**config.mk**
```make
export PLATFORM = asap7
export DESIGN_NAME = flit_replay_timeout_ctrl
export DESIGN_NICKNAME = d
export VERILOG_FILES = /design/src/rtl/flit_replay_timeout_ctrl.sv
export SDC_FILE = /design/constraint.sdc
export NUM_CORES = 1
export LEC_CHECK = 0
export ABC_AREA = 1
export BUFFER_PORTS_ARGS = -buffer_cell BUFx2_ASAP7_75t_R
export CAP_MARGIN = 25
export CORE_AREA = 1 1 7.5 5.8
export CORNER = TC
export DETAILED_ROUTE_END_ITERATION = 8
export DIE_AREA = 0 0 8.5 6.8
export PLACE_DENSITY = 0.76
export SKIP_CTS_REPAIR_TIMING = 1
export SLEW_MARGIN = 20
export SYNTH_ARGS = -nofsm -noshare
export SYNTH_HDL_FRONTEND = slang
export SYNTH_SLANG_ARGS = --single-unit
```
**constraint.sdc**
```tcl
# times in ps, capacitances in fF
create_clock -name clk -period 315 [get_ports clk]
set_input_delay 63 -clock clk [delete_from_list [all_inputs] [get_ports clk]]
set_output_delay 63 -clock clk [all_outputs]
set_load 0.5 [all_outputs]
```
**src/rtl/flit_replay_timeout_ctrl.sv**
```systemverilog
// Flit-mode TX replay scheduler: detects replay timeout or NAK, requests replays from the retry
// buffer, tracks REPLAY_NUM and escalates to link retrain when REPLAY_NUM rolls over.
module flit_replay_timeout_ctrl #(
  parameter int unsigned CNT_W  = 11,
  parameter int unsigned RNUM_W = 2
) (
  input  logic              clk,
  input  logic              rst_n,
  input  logic [CNT_W-1:0]  replay_timeout_flit_count,
  input  logic [CNT_W-1:0]  cfg_timeout_limit,
  input  logic              ack_progress,
  input  logic              nak,
  input  logic              tx_retry_buffer_not_empty,
  input  logic              replay_done,
  input  logic              retrain_done,
  output logic              replay_req,
  output logic              retrain_req,
  output logic              timer_hold,
  output logic [RNUM_W-1:0] replay_num,
  output logic              timeout_event,
  output logic              replay_cause_nak
);

  typedef enum logic [1:0] {
    StIdle,
    StReplay,
    StRetrain
  } state_e;

  localparam logic [RNUM_W-1:0] RNumMax = {RNUM_W{1'b1}};

  state_e            state_q, state_d;
  logic              replay_req_q, replay_req_d;
  logic              retrain_req_q, retrain_req_d;
  logic              timer_hold_q, timer_hold_d;
  logic [RNUM_W-1:0] replay_num_q, replay_num_d;
  logic              timeout_event_q, timeout_event_d;
  logic              cause_nak_q, cause_nak_d;

  logic              to_hit;
  logic              trig;
  logic [RNUM_W-1:0] eff_num;

  assign to_hit  = (cfg_timeout_limit != '0) &&
                   (replay_timeout_flit_count >= cfg_timeout_limit) &&
                   tx_retry_buffer_not_empty;
  assign trig    = to_hit || (nak && tx_retry_buffer_not_empty);
  // A same-cycle Ack restarts the replay sequence before this trigger counts.
  assign eff_num = ack_progress ? '0 : replay_num_q;

  always_comb begin
    state_d         = state_q;
    replay_req_d    = replay_req_q;
    retrain_req_d   = retrain_req_q;
    timer_hold_d    = timer_hold_q;
    replay_num_d    = replay_num_q;
    timeout_event_d = 1'b0;
    cause_nak_d     = cause_nak_q;

    unique case (state_q)
      StIdle: begin
        if (ack_progress && !nak) begin
          replay_num_d = '0;
        end else if (trig) begin
          if (eff_num == RNumMax) begin
            replay_num_d  = '0;
            retrain_req_d = 1'b1;
            state_d       = StRetrain;
          end else begin
            replay_num_d = eff_num + RNUM_W'(1);
            replay_req_d = 1'b1;
            state_d      = StReplay;
          end
          timer_hold_d    = 1'b1;
          cause_nak_d     = nak;
          timeout_event_d = !nak;
        end
      end
      StReplay: begin
        if (ack_progress) begin
          replay_num_d = '0;
        end
        if (replay_done) begin
          replay_req_d = 1'b0;
          timer_hold_d = 1'b0;
          state_d      = StIdle;
        end
      end
      StRetrain: begin
        // Replay after retrain is not counted and is not a timeout event.
        if (retrain_done) begin
          retrain_req_d = 1'b0;
          replay_req_d  = 1'b1;
          state_d       = StReplay;
        end
      end
      default: begin
        state_d       = StIdle;
        replay_req_d  = 1'b0;
        retrain_req_d = 1'b0;
        timer_hold_d  = 1'b0;
      end
    endcase
  end

  always_ff @(posedge clk) begin
    if (!rst_n) begin
      state_q         <= StIdle;
      replay_req_q    <= 1'b0;
      retrain_req_q   <= 1'b0;
      timer_hold_q    <= 1'b0;
      replay_num_q    <= '0;
      timeout_event_q <= 1'b0;
      cause_nak_q     <= 1'b0;
    end else begin
      state_q         <= state_d;
      replay_req_q    <= replay_req_d;
      retrain_req_q   <= retrain_req_d;
      timer_hold_q    <= timer_hold_d;
      replay_num_q    <= replay_num_d;
      timeout_event_q <= timeout_event_d;
      cause_nak_q     <= cause_nak_d;
    end
  end

  assign replay_req       = replay_req_q;
  assign retrain_req      = retrain_req_q;
  assign timer_hold       = timer_hold_q;
  assign replay_num       = replay_num_q;
  assign timeout_event    = timeout_event_q;
  assign replay_cause_nak = cause_nak_q;

endmodule

```
## Yosys cells after proc, flatten, opt, wreduce, memory -nomap -nowiden

Cells that the tools add are included.

- $add $sub $neg: 1
- Order comparisons: 1
- Equality and inequality tests: 10
- Multiplexer cells: 25
- Bitwise operators: 6
- Reduce and logical (&&, ||, !) cells: 16

Operators by type and width:

| operator | count |
|---|---|
| $mux W2 | 9 |
| $ne A2 B2 Y1 const B | 6 |
| $ge A11 B11 Y1 | 1 |
| $mux W1 | 11 |
| $reduce_bool A11 Y1 | 1 |
| $reduce_and A5 Y1 | 2 |
| $pmux W1 S3 | 3 |
| $reduce_and A4 Y1 | 2 |
| $not A1 Y1 | 6 |
| $pmux W2 S3 | 1 |
| $eq A2 B2 Y1 const B | 2 |
| $logic_and A1 B1 Y1 | 4 |
| $pmux W2 S2 | 1 |
| $reduce_or A4 Y1 | 1 |
| $ne A3 B3 Y1 const B | 1 |
| $reduce_and A3 Y1 | 1 |
| $add A2 B1 Y2 const B | 1 |
| $eq A2 B1 Y1 const B | 1 |
| $logic_not A2 Y1 | 1 |
| $reduce_and A2 Y1 | 1 |
| $reduce_bool A2 Y1 | 1 |
| $logic_not A1 Y1 | 1 |
| $logic_or A1 B1 Y1 | 1 |

- Flip-flop bits (word level): 9
- Bits of input ports: 29
- Output and inout bits: 7
- Word-level logic and storage cells: 66

## Logic depth before layout (Yosys ltp)

Gate-level depths: netlist of the first run.

- Depth in word-level cells: 7
- Mapped depth: 12
- Gate-level depth less buffers: 12

## Worst setup path before layout of the first run

OpenSTA, ideal clock, no wires.

- Path kind: input -> register
- Start point: in replay_timeout_flit_count[3]
- End point: reg replay_req_q (netlist: replay_req)
- Setup time: 20.8 ps
- Data arrival time: 238.4 ps
- Required time: 294.2 ps
- Path slack: 55.8 ps
- Stages on the path: 12
- Buffers on the path: 0
- Path through: INVx2 NOR2x1 NOR2x1 NAND2x1 NOR2x2 NAND3x1 AOI21x1 OAI21x1 OAI21x1 NAND2x1 OAI21x1 AOI21x1

- Longest elaborated chain between the ends: 6

Ends and longest elaborated chain:

| what | RTL line | RTL |
|---|---|---|
| start, declared | 9 | `input logic [CNT_W-1:0] replay_timeout_flit_count,` |
| $ge A11 B11 Y1 | 45 | `(replay_timeout_flit_count >= cfg_timeout_limit) &&` |
| $logic_and A1 B1 Y1 | 44 | `assign to_hit = (cfg_timeout_limit != '0) &&` |
| $logic_and A1 B1 Y1 | 45 |  |
| $logic_or A1 B1 Y1 | 47 | `assign trig = to_hit \|\| (nak && tx_retry_buffer_not_empty);` |
| $ne A2 B2 Y1 (no source line) | n/a |  |
| $reduce_and A5 Y1 (no source line) | n/a |  |
| end signal, assigned | 117 | `replay_req_q <= replay_req_d;` |
| end, declared | 33 | `logic replay_req_q, replay_req_d;` |

Every way passes these cells.
A chain may end at the register's enable or synchronous reset.

## Final worst setup path of the first run

- Start point: in cfg_timeout_limit[10]
- End point: reg replay_req_q (netlist: replay_req)

- Longest elaborated chain between the ends: 6
- Elaborated cells on any way between the ends: 7
- Classes of those cells: order compare: 1; eq/ne: 1; reduce/logical: 5

Ends and longest elaborated chain:

| what | RTL line | RTL |
|---|---|---|
| start, declared | 10 | `input logic [CNT_W-1:0] cfg_timeout_limit,` |
| $ge A11 B11 Y1 / $reduce_bool A11 Y1 (equally long branches) | 45, 44 |  |
| $logic_and A1 B1 Y1 * | 44 |  |
| $logic_and A1 B1 Y1 * | 45 |  |
| $logic_or A1 B1 Y1 * | 47 |  |
| $ne A2 B2 Y1 (no source line) * | n/a |  |
| $reduce_and A5 Y1 (no source line) * | n/a |  |

Mark *: on every way between the ends. The rest lies on a longest branch, timed or not.

==> summary.txt, run 1 <==
Worst setup path
  • CP top delay family: compound AO/OA/AOI/OAI gates
  • Worst path bufs/invs: 1
  • Crit-path max cell delay: 26 ps
  • CP Data Arrival Time: 271 ps
  • CP endpoint kind: flop
  • Critical path's slowest cell: XNOR2x1
  • CP Launch Type: input port
  • Critical Path Fanout Max: 4
  • CP cell instances: BUFx2, XNOR2x1, NAND2x2, NOR2x2, NAND3x1, AOI21x1, OAI21x1, OAI21x1, NAND2x1, OAI21x1, AOI21x1
  • CP dominant cell by count: OAI21x1
  • Critical path type: in2reg
  • Req. time, crit path: 339 ps

Synth
  • Warnings, synthesis: 1
  • Synth area leader: DFFHQNx1
  • Yosys reg bits: 9
  • Syn Std Cell Area: 14.0 um^2
  • Synth area leaders: DFFHQNx1, AOI21x1, NOR2x1
  • Post-synthesis cell count: 125
  • Synth Net Count: 154
  • Share of the synthesized area in the top cell type: 18.8%
  • Syn Area/Cell: 0.112 um^2
  • Sequential fraction of the synthesis area: 18.8%
  • Yosys cell types: 25

STA
  • Final Slew Violations: 0
  • Fmax: 4040 MHz
  • Slew @ Worst Pin: 85.2 ps
  • Final Skew: 2.33 ps
  • RSZ-0062 raised after global routing: no
  • Fin crit period: 247 ps
  • Setup TNS: 0 ps
  • Final hold viol count: 0
  • Slew margin rel.: 73.4%
  • Hold_ws: 43.4 ps
  • Setup-failing EPs final: 0
  • Period utilization: 78.5%

Placement
  • Gp weighted congestion: 0.502
  • Post-DP Area: 17.5 um^2
  • PortBufs: 35
  • DP HPWL: 252 um

Global routing
  • Pin count of the biggest net entering global routing: 8
  • Vias in the first global route: 1183
  • First-pass GRT wire length: 481 um
  • Global route overflow: 0
  • Total track usage: 6.71%

Floorplan
  • Starting Density: 47.3%
  • Die area: 57.8 um^2
  • Row count: 17
  • Die Y: 6.80 um
  • CORE AREA: 29.5 um^2
  • Ports: 36
  • Die W: 8.50 um

Routing
  • M2 wire length: 93 um
  • Avg WL per Cell: 1.35 um
  • Via density: 5.46
  • M4 WL: 18 um
  • ANT nets after route: 0
  • TritonRoute pass-1 iters: 2
  • Vias: 1081
  • M3 wire length: 130 um
  • Drt drc: 0
  • Initial detailed-routing violation count: 10
  • Routed wire length: 268 um
  • Top Metal Used: M5

Pwr
  • Pwr per Cell Area: 6580 nW/um^2
  • Pleak: 13.7 nW
  • Maximum vdd drop: 1.55 mV

Layout
  • Final instance area: 17.8 um^2
  • Final nets: 194
  • Diodes inserted: 0
  • Syn-to-layout area delta: 27.5%
  • Layout cell share with drive strength beyond 1: 37.8%
  • Filler cell count: 172

CTS
  • Clk sinks: 9
  • Clock Tree Root: BUFx2
  • CTS Buf Count: 3
  • CTS tree: done
  • Worst skew pair latency: 39 ps
  • # H-tree levels: 1
  • Buffer levels on the longest clock path: 2
  • Worst-path clk slew: 18 ps

Hold path
  • HP Class: in2reg

Flow run
  • Max Cap Viol: 0

Status
  • Status: complete, no violations
[cell families after synthesis]
logic type / share of synthesized area, %
DFF: 18.8
AOI/OAI and AO/OA: 25.5
xor gates and xnor gates: 9.82
buffers and inverters: 9.82
and+or+nand+nor: 36.1
[final cells by class]
class	instances	area [um^2]	area share, %
multi-input combinational	86	9.96	56.0
clock buffer	4	0.292	1.64
sequential	9	2.62	14.8
inverter	30	1.37	7.70
timing repair buffer	35	2.55	14.3
tap	34	0.991	5.57
[state kept, by name, indices dropped and copies added, names as in the netlist]
register	flops
replay_req	1
timer_hold	1
state_q	2
replay_num	2
timeout_event	1
retrain_req	1
replay_cause_nak	1
[synthesized netlist by cell type (all sizes together)]
cell,count
OAI22,1
AND2,3
OR3,1
NOR3,1
AND3,4
NAND3,3
AOI22,2
AOI21,12
OR2,1
OAI21,9
AO21,4
XNOR2,8
NOR2,19
INV,30
OR4,2
OA21,3
DFFHQN,9
AND5,1
NAND2,12
[per-layer routing]
layer / vias up / track usage (%)
M3: 55 / 13.7
M6: 0 / 0
M5: 0 / 4.54
M2: 535 / 12.9
M4: 30 / 1.93
M7: - / 0
M1: 461 / -
[placed cells by master (no fill, tap or decap)]
cell type / instances
NOR2x1: 16
AND3x1: 4
OAI21x1: 9
OA21x2: 3
AND5x1: 1
XNOR2x1: 6
OR3x1: 1
AND2x2: 3
AOI21x1: 12
OR2x2: 1
OAI22x1: 1
NOR3x2: 1
NAND3x1: 3
INVx2: 2
DFFHQNx1: 9
INVx3: 1
NAND2x2: 4
BUFx2: 39
AO21x1: 3
OR4x2: 2
INVx1: 27
XNOR2x2: 2
AOI22x1: 2
NAND2x1: 8
NOR2x2: 3
AO21x2: 1
[path summary, 6_finish.rpt]
path,end,slack [ps],cells after the start,start
max,replay_req,68,11,cfg_timeout_limit[10]
min,replay_num[1],43,2,rst_n
max reg2reg,replay_num[1],99,5,state_q[1]
min reg2reg,replay_req,65,3,replay_req
[power by group]
group	internal, mW	leakage, nW	switching, mW
Clock	0.0128	0.273	0.0122
Combinational	0.0224	11.4	0.0290
Sequential	0.0382	2.01	0.00224
Total	0.0735	13.7	0.0435
[through the flow]
stage	setup slack [ps]	util [%]	std cells	power, mW
after global routing	56.7	60.3	198	0.122
after CTS	69.9	60.3	198	0.118
after floorplan	55.8	-	125	0.0782
after global placement	29.2	59.3	194	0.0923
final	67.7	60.3	198	0.117
after detailed placement	24.9	59.3	194	0.0935
Note: power is estimated with default switching activity, not from simulation.
==> run 2: changes to the inputs <==
==> constraint.sdc (replaced) <==
# times in ps, capacitances in fF
create_clock -name clk -period 260 [get_ports clk]
set_input_delay 52 -clock clk [delete_from_list [all_inputs] [get_ports clk]]
set_output_delay 52 -clock clk [all_outputs]
set_load 0.5 [all_outputs]
==> run 2 against run 1 <==
Against the previous run: utilization increased by 0.30 points; first-iteration DRC count decreased by 70%; total power increased by 22%; worst setup slack got worse by 44 ps; routed wire length increased by 1.5%; flip-flop and latch count unchanged.
==> summary.txt, run 2 (synthesized netlist as in run 1, its figures left out) <==
STA
  • Fin crit period: 236 ps
  • Setup-failing EPs final: 0 (unchanged)
  • Final worst-path setup slack: 23.7 ps (-44.0 ps)
  • Slew margin rel.: 73.8% (+0.43 points)
  • Hold_ws: 32.0 ps (-11.4 ps)
  • RSZ-0062 raised after global routing: no
  • Slew @ Worst Pin: 83.8 ps (-1.39 ps)
  • Period utilization: 90.9%
  • Final hold viol count: 0 (unchanged)
  • Final Slew Violations: 0 (unchanged)
  • Final Skew: 2.08 ps (-0.257 ps)
  • Fmax: 4230 MHz

Worst setup path
  • Worst R2R Start: state_q[1]
  • Req. time, crit path: 285 ps (-54 ps)
  • R2r endpoint: replay_num[1]
  • Critical Path Fanout Max: 4 (unchanged)
  • Critical path type: in2reg
  • Reg2reg setup slack: 43 ps (-55 ps)
  • CP Data Arrival Time: 261 ps (-10 ps)
  • CP endpoint kind: flop
  • Worst R2R Path Depth: 5 (unchanged)
  • CP Launch Type: input port

Global routing
  • Vias in the first global route: 1147 (-3.0%)
  • Global route overflow: 0 (unchanged)
  • Pin count of the biggest net entering global routing: 8 (unchanged)
  • Total track usage: 6.63% (-0.081 points)
  • First-pass GRT wire length: 468 um (-2.7%)

Layout
  • Commonest non-fill, non-tap cell in the layout: BUFx2
  • Diodes inserted: 0 (unchanged)
  • Syn-to-layout area delta: 28.1%
  • Final Non-Filler Cells: 199 (+0.51%)
  • Most frequent cells in the layout: BUFx2, INVx1, NOR2x1
  • Final nets: 195 (+0.52%)
  • Layout cell share with drive strength beyond 1: 38.2% (+0.38 points)

Pwr
  • Pleak: 13.8 nW (+1.0%)
  • Maximum vdd drop: 1.61 mV (+3.6%)
  • Total power: 0.143 mW (+22%)
  • Pwr per Cell Area: 8000 nW/um^2 (+22%)

Placement
  • Gp weighted congestion: 0.502 (about the same)
  • DP HPWL: 250 um (-0.76%)
  • Placed instance count: 195 (+0.52%)
  • PortBufs: 35 (unchanged)
  • Post-Place Setup Slack: -21.2 ps (-46.1 ps)

Routing
  • ANT nets after route: 0 (unchanged)
  • Via density: 5.46 (about the same)
  • TritonRoute pass-1 iters: 3 (+1)
  • Initial detailed-routing violation count: 3 (-7)
  • Vias: 1086 (+0.46%)
  • Drt drc: 0 (unchanged)
  • Avg WL per Cell: 1.37 um (+0.98%)
  • Routed wire length: 272 um (+1.5%)

Hold path
  • Hold Crit Endpoint: replay_num[1]
  • Hold Crit Depth: 2 (unchanged)
  • HP Class: in2reg
  • Hold path startpoint: rst_n

Flow run
  • Max Cap Viol: 0 (unchanged)

Floorplan
  • Starting Density: 47.3% (unchanged)
  • Die Y: 6.80 um (unchanged)
  • Ports: 36 (unchanged)
  • Die W: 8.50 um (unchanged)
  • Die area: 57.8 um^2 (unchanged)
  • Row count: 17 (unchanged)
  • CORE AREA: 29.5 um^2 (unchanged)

CTS
  • CTS Buf Count: 3 (unchanged)
  • Worst skew pair latency: 39 ps (about the same)
  • CTS tree: done
  • Buffer levels on the longest clock path: 2 (unchanged)
  • # H-tree levels: 1 (unchanged)
  • Worst-path clk slew: 19 ps (about the same)
  • Clock Tree Root: BUFx2
  • Clk sinks: 9 (unchanged)

Status
  • Status: complete, no violations
[run 2: cell count changes in the layout (fill, tap and decap cells not counted)]
cell,previous run,this run
BUFx3,0,1
[run 2: final cells by class]
| class | count | area (um^2) |
|---|---|---|
| Fill cell | 166 | 11.6 |
| Multi-Input combinational cell | 86 | 9.96 |
| Timing Repair Buffer | 36 | 2.64 |
| Sequential cell | 9 | 2.62 |
| Inverter | 30 | 1.37 |
| Tap cell | 34 | 0.991 |
| Clock buffer | 4 | 0.292 |
[run 2: per-layer routing]
| metal | vias to the layer above | track usage, % | wire length [um] |
|---|---|---|---|
| M4 | 28 | 1.63 | 16 |
| M5 | 0 | 4.70 | 25 |
| M3 | 49 | 13.2 | 130 |
| M1 | 464 | - | - |
| M7 | - | 0 | 0 |
| M6 | 0 | 0 | 0 |
| M2 | 545 | 13.1 | 99 |
[run 2: per-stage QoR]
stage / instance area, um^2 / TNS, ps / utilization [%]
finish: 17.9 / 0 / 60.6
global route: 17.9 / 0 / 60.6
CTS: 17.9 / 0 / 60.6
detailed placement: 17.6 / -127 / 59.6
global placement: 17.6 / -84.8 / 59.6
floorplan: 14.0 / 0 / -
[run 2: critical path, stage by stage]
cell     delay [ps]
BUFx2            23
XNOR2x1          26
NAND2x2          18
NOR2x2           16
NAND3x1          17
AOI21x1          14
OAI21x1          24
OAI21x1          24
NAND2x1          18
OAI21x1          12
AOI21x1          13
[run 2: worst max-delay path by stage]
stage,end,from,slack (ps)
global placement,replay_req,cfg_timeout_limit[10],-15
global route,replay_req,replay_timeout_flit_count[6],15
CTS,replay_req,cfg_timeout_limit[10],24
detailed placement,replay_req,cfg_timeout_limit[10],-21
finish,replay_req,cfg_timeout_limit[10],24
floorplan,replay_req,replay_timeout_flit_count[3],12
[run 2: where the power goes]
part	leakage (nW)	internal [mW]	switching, mW	total, mW
combinational	11.5	0.0277	0.0353	0.0630
clock	0.273	0.0156	0.0153	0.0309
sequential	2.01	0.0463	0.00284	0.0491
total	13.8	0.0895	0.0534	0.143
==> run 3: changes to the inputs <==
--- a/config.mk
+++ b/config.mk
@@ -8,11 +8,11 @@
 export ABC_AREA = 1
 export BUFFER_PORTS_ARGS = -buffer_cell BUFx2_ASAP7_75t_R
 export CAP_MARGIN = 25
-export CORE_AREA = 1 1 7.5 5.8
+export CORE_AREA = 1 1 6.4 6.6
 export CORNER = TC
 export DETAILED_ROUTE_END_ITERATION = 8
-export DIE_AREA = 0 0 8.5 6.8
-export PLACE_DENSITY = 0.76
+export DIE_AREA = 0 0 7.4 7.6
+export PLACE_DENSITY = 0.78
 export SKIP_CTS_REPAIR_TIMING = 1
 export SLEW_MARGIN = 20
 export SYNTH_ARGS = -nofsm -noshare
==> constraint.sdc (replaced) <==
# times in ps, capacitances in fF
create_clock -name clk -period 227 [get_ports clk]
set_input_delay 45.4 -clock clk [delete_from_list [all_inputs] [get_ports clk]]
set_output_delay 45.4 -clock clk [all_outputs]
set_load 0.5 [all_outputs]
==> run 3 against run 2 <==
Against the previous run: the flow now finishes with violations (negative setup slack); sequential share of layout area decreased by 0.75 points; global-route usage down 0.23 points; sequential power rose by 15%; worst setup slack got worse by 24 ps; flip-flop and latch count is the same; count of clock-buffer cells in the layout unchanged; via count is 1.5% lower; first-iteration DRC count rose to 8.0 times the previous value; critical path depth unchanged; critical path type unchanged.
==> summary.txt, run 3 (synthesized netlist as in run 1, its figures left out) <==
Routing
  • Vias: 1070 (-1.5%)
  • TritonRoute pass-1 iters: 2 (-1)
  • Via density: 5.19 (-4.8%)
  • ANT nets after route: 0 (unchanged)
  • Avg WL per Cell: 1.26 um (-8.0%)
  • Initial detailed-routing violation count: 24 (+21)
  • Drt drc: 0 (unchanged)
  • Routed wire length: 259 um (-4.8%)

Pwr
  • Pleak: 15.1 nW (+9.3%)
  • Pwr per Cell Area: 8890 nW/um^2 (+11%)
  • Maximum vdd drop: 6.36 mV (+300%)

Layout
  • Final instance area: 18.8 um^2 (+5.4%)
  • Most frequent cells in the layout: BUFx2, INVx1, NOR2x1
  • Final nets: 196 (+0.51%)
  • Final Non-Filler Cells: 206 (+3.5%)
  • Layout cell share with drive strength beyond 1: 39.8% (+1.6 points)
  • Syn-to-layout area delta: 35.0%
  • Diodes inserted: 0 (unchanged)
  • Filler cell count: 162 (-2.4%)
  • Seq. cell area: 2.62 um^2 (unchanged)
  • Area occupied by multi-input gates: 10.0 um^2 (+0.59%)
  • Commonest non-fill, non-tap cell in the layout: BUFx2

CTS
  • Clk sinks: 9 (unchanged)
  • Worst-path clk slew: 18 ps (about the same)
  • # H-tree levels: 1 (unchanged)
  • Worst skew pair latency: 38 ps (about the same)
  • Buffer levels on the longest clock path: 2 (unchanged)
  • CTS Buf Count: 3 (unchanged)
  • Clock Tree Root: BUFx2
  • CTS tree: done

Global routing
  • Grt M4 use: 1.95% (+0.32 points)
  • M3 global-route usage: 14.7% (+1.5 points)
  • Grt peak-use layer: M3
  • Pin count of the biggest net entering global routing: 8 (unchanged)
  • First-pass GRT wire length: 459 um (-1.9%)
  • Vias in the first global route: 1192 (+3.9%)
  • Global route overflow: 0 (unchanged)
  • Total track usage: 6.40% (-0.23 points)
  • M2 Use GR: 10.5% (-2.7 points)

Worst setup path
  • Worst R2R Path Depth: 5 (unchanged)
  • Crit-path max cell delay: 26 ps (about the same)
  • Critical path's slowest cell: XNOR2x1
  • Worst path bufs/invs: 1 (unchanged)
  • Critical path type: in2reg
  • CP dominant cell by count: OAI21x1
  • CP endpoint kind: flop
  • CP top delay family: compound AO/OA/AOI/OAI gates
  • CP Data Arrival Time: 251 ps (-10 ps)
  • Reg2reg setup slack: 11 ps (-33 ps)
  • Critical path depth: 11 (unchanged)
  • Crit path to: replay_req
  • CP Launch Type: input port
  • Worst R2R Start: state_q[1]
  • Critical Path Fanout Max: 4 (unchanged)
  • CP cell instances: BUFx2, XNOR2x1, NAND2x2, NOR2x2, NAND3x1, AOI21x1, OAI21x1, OAI21x1, NAND2x1, OAI21x1, AOI21x1
  • Critical Path Source: cfg_timeout_limit[7]
  • R2r endpoint: replay_num[1]
  • Req. time, crit path: 251 ps (-35 ps)

Hold path
  • HP Class: in2reg
  • Hold Crit Depth: 2 (unchanged)

Floorplan
  • Ports: 36 (unchanged)
  • Row count: 20 (+3)
  • Starting Density: 48.3% (+1.0 points)
  • CORE AREA: 28.9 um^2 (-2.1%)
  • Die W: 7.40 um (-13%)
  • Die area: 56.2 um^2 (-2.7%)
  • Die Y: 7.60 um (+12%)

STA
  • RSZ-0062 raised after global routing: yes
  • Setup-failing EPs final: 1 (+1)
  • Final worst-path setup slack: -0.654 ps (-24.3 ps)
  • Fin crit period: 228 ps
  • Final Slew Violations: 0 (unchanged)
  • Final hold viol count: 0 (unchanged)
  • Final Skew: 1.74 ps (-0.338 ps)
  • Period utilization: 100%
  • Fmax: 4390 MHz
  • Slew margin rel.: 73.6% (-0.23 points)
  • Slew @ Worst Pin: 84.5 ps (+0.738 ps)

Placement
  • PortBufs: 35 (unchanged)
  • Post-DP Area: 17.9 um^2 (+1.7%)
  • Gp weighted congestion: 0.491 (-2.2%)
  • DP HPWL: 241 um (-3.5%)
  • Placed instance count: 200 (+2.6%)

Status
  • Status: finished with violations
  • Failing checks: negative setup slack

Flow run
  • Max Cap Viol: 0 (unchanged)
==> run 3: cell count changes in the layout (fill, tap and decap cells not counted), sizes merged <==
cell and change:
BUF +1
==> run 3: worst min-delay path by stage <==
| stage | startpoint | endpoint | slack [ps] |
|---|---|---|---|
| floorplan | rst_n | replay_num[1] | 48 |
| global placement | replay_req | replay_req | 64 |
| detailed placement | replay_req | replay_req | 63 |
| CTS | rst_n | replay_num[1] | 27 |
| global route | rst_n | replay_num[1] | 25 |
| finish | rst_n | replay_num[1] | 27 |
==> run 3: final cells by class <==
| cell class | instances | area share [%] |
|---|---|---|
| sequential | 9 | 13.9 |
| inverter | 30 | 8.13 |
| clock buffer | 4 | 1.55 |
| multi-input combinational | 86 | 53.2 |
| timing repair buffer | 37 | 17.0 |
| tap | 40 | 6.19 |
==> run 3: metrics by stage <==
stage	setup slack, ps	setup TNS (ps)	hold WS, ps	power [mW]	util (%)
after floorplan	-8.03	-35.8	48.5	0.109	-
after global placement	-47.5	-344	63.5	0.129	61.9
after detailed placement	-53.2	-374	63.1	0.131	61.9
after CTS	-9.16	-36.1	27.5	0.163	62.9
after global routing	-9.60	-19.2	25.2	0.174	65.3
final	-0.654	-0.654	27.5	0.168	65.3
==> run 3: layer usage <==
| metal | vias up | wire length, um | part of all wire (%) |
|---|---|---|---|
| M7 | - | 0 | 0 |
| M6 | 0 | 0 | 0 |
| M5 | 0 | 17 | 6.6 |
| M4 | 19 | 15 | 5.8 |
| M3 | 43 | 145 | 56 |
| M2 | 542 | 80 | 31 |
| M1 | 466 | - | - |
==> run 3: worst reg2reg max path: stages (launching register included) <==
cell and delay, ps:
DFFHQNx1 69, AND2x2 36, AND2x2 29, AOI21x1 25, AND2x2 28, OA21x2 21
==> run 3: where the power goes <==
group	internal (mW)	switching, mW
logic	0.0359	0.0416
registers	0.0531	0.00318
clock network	0.0178	0.0160
total	0.107	0.0607
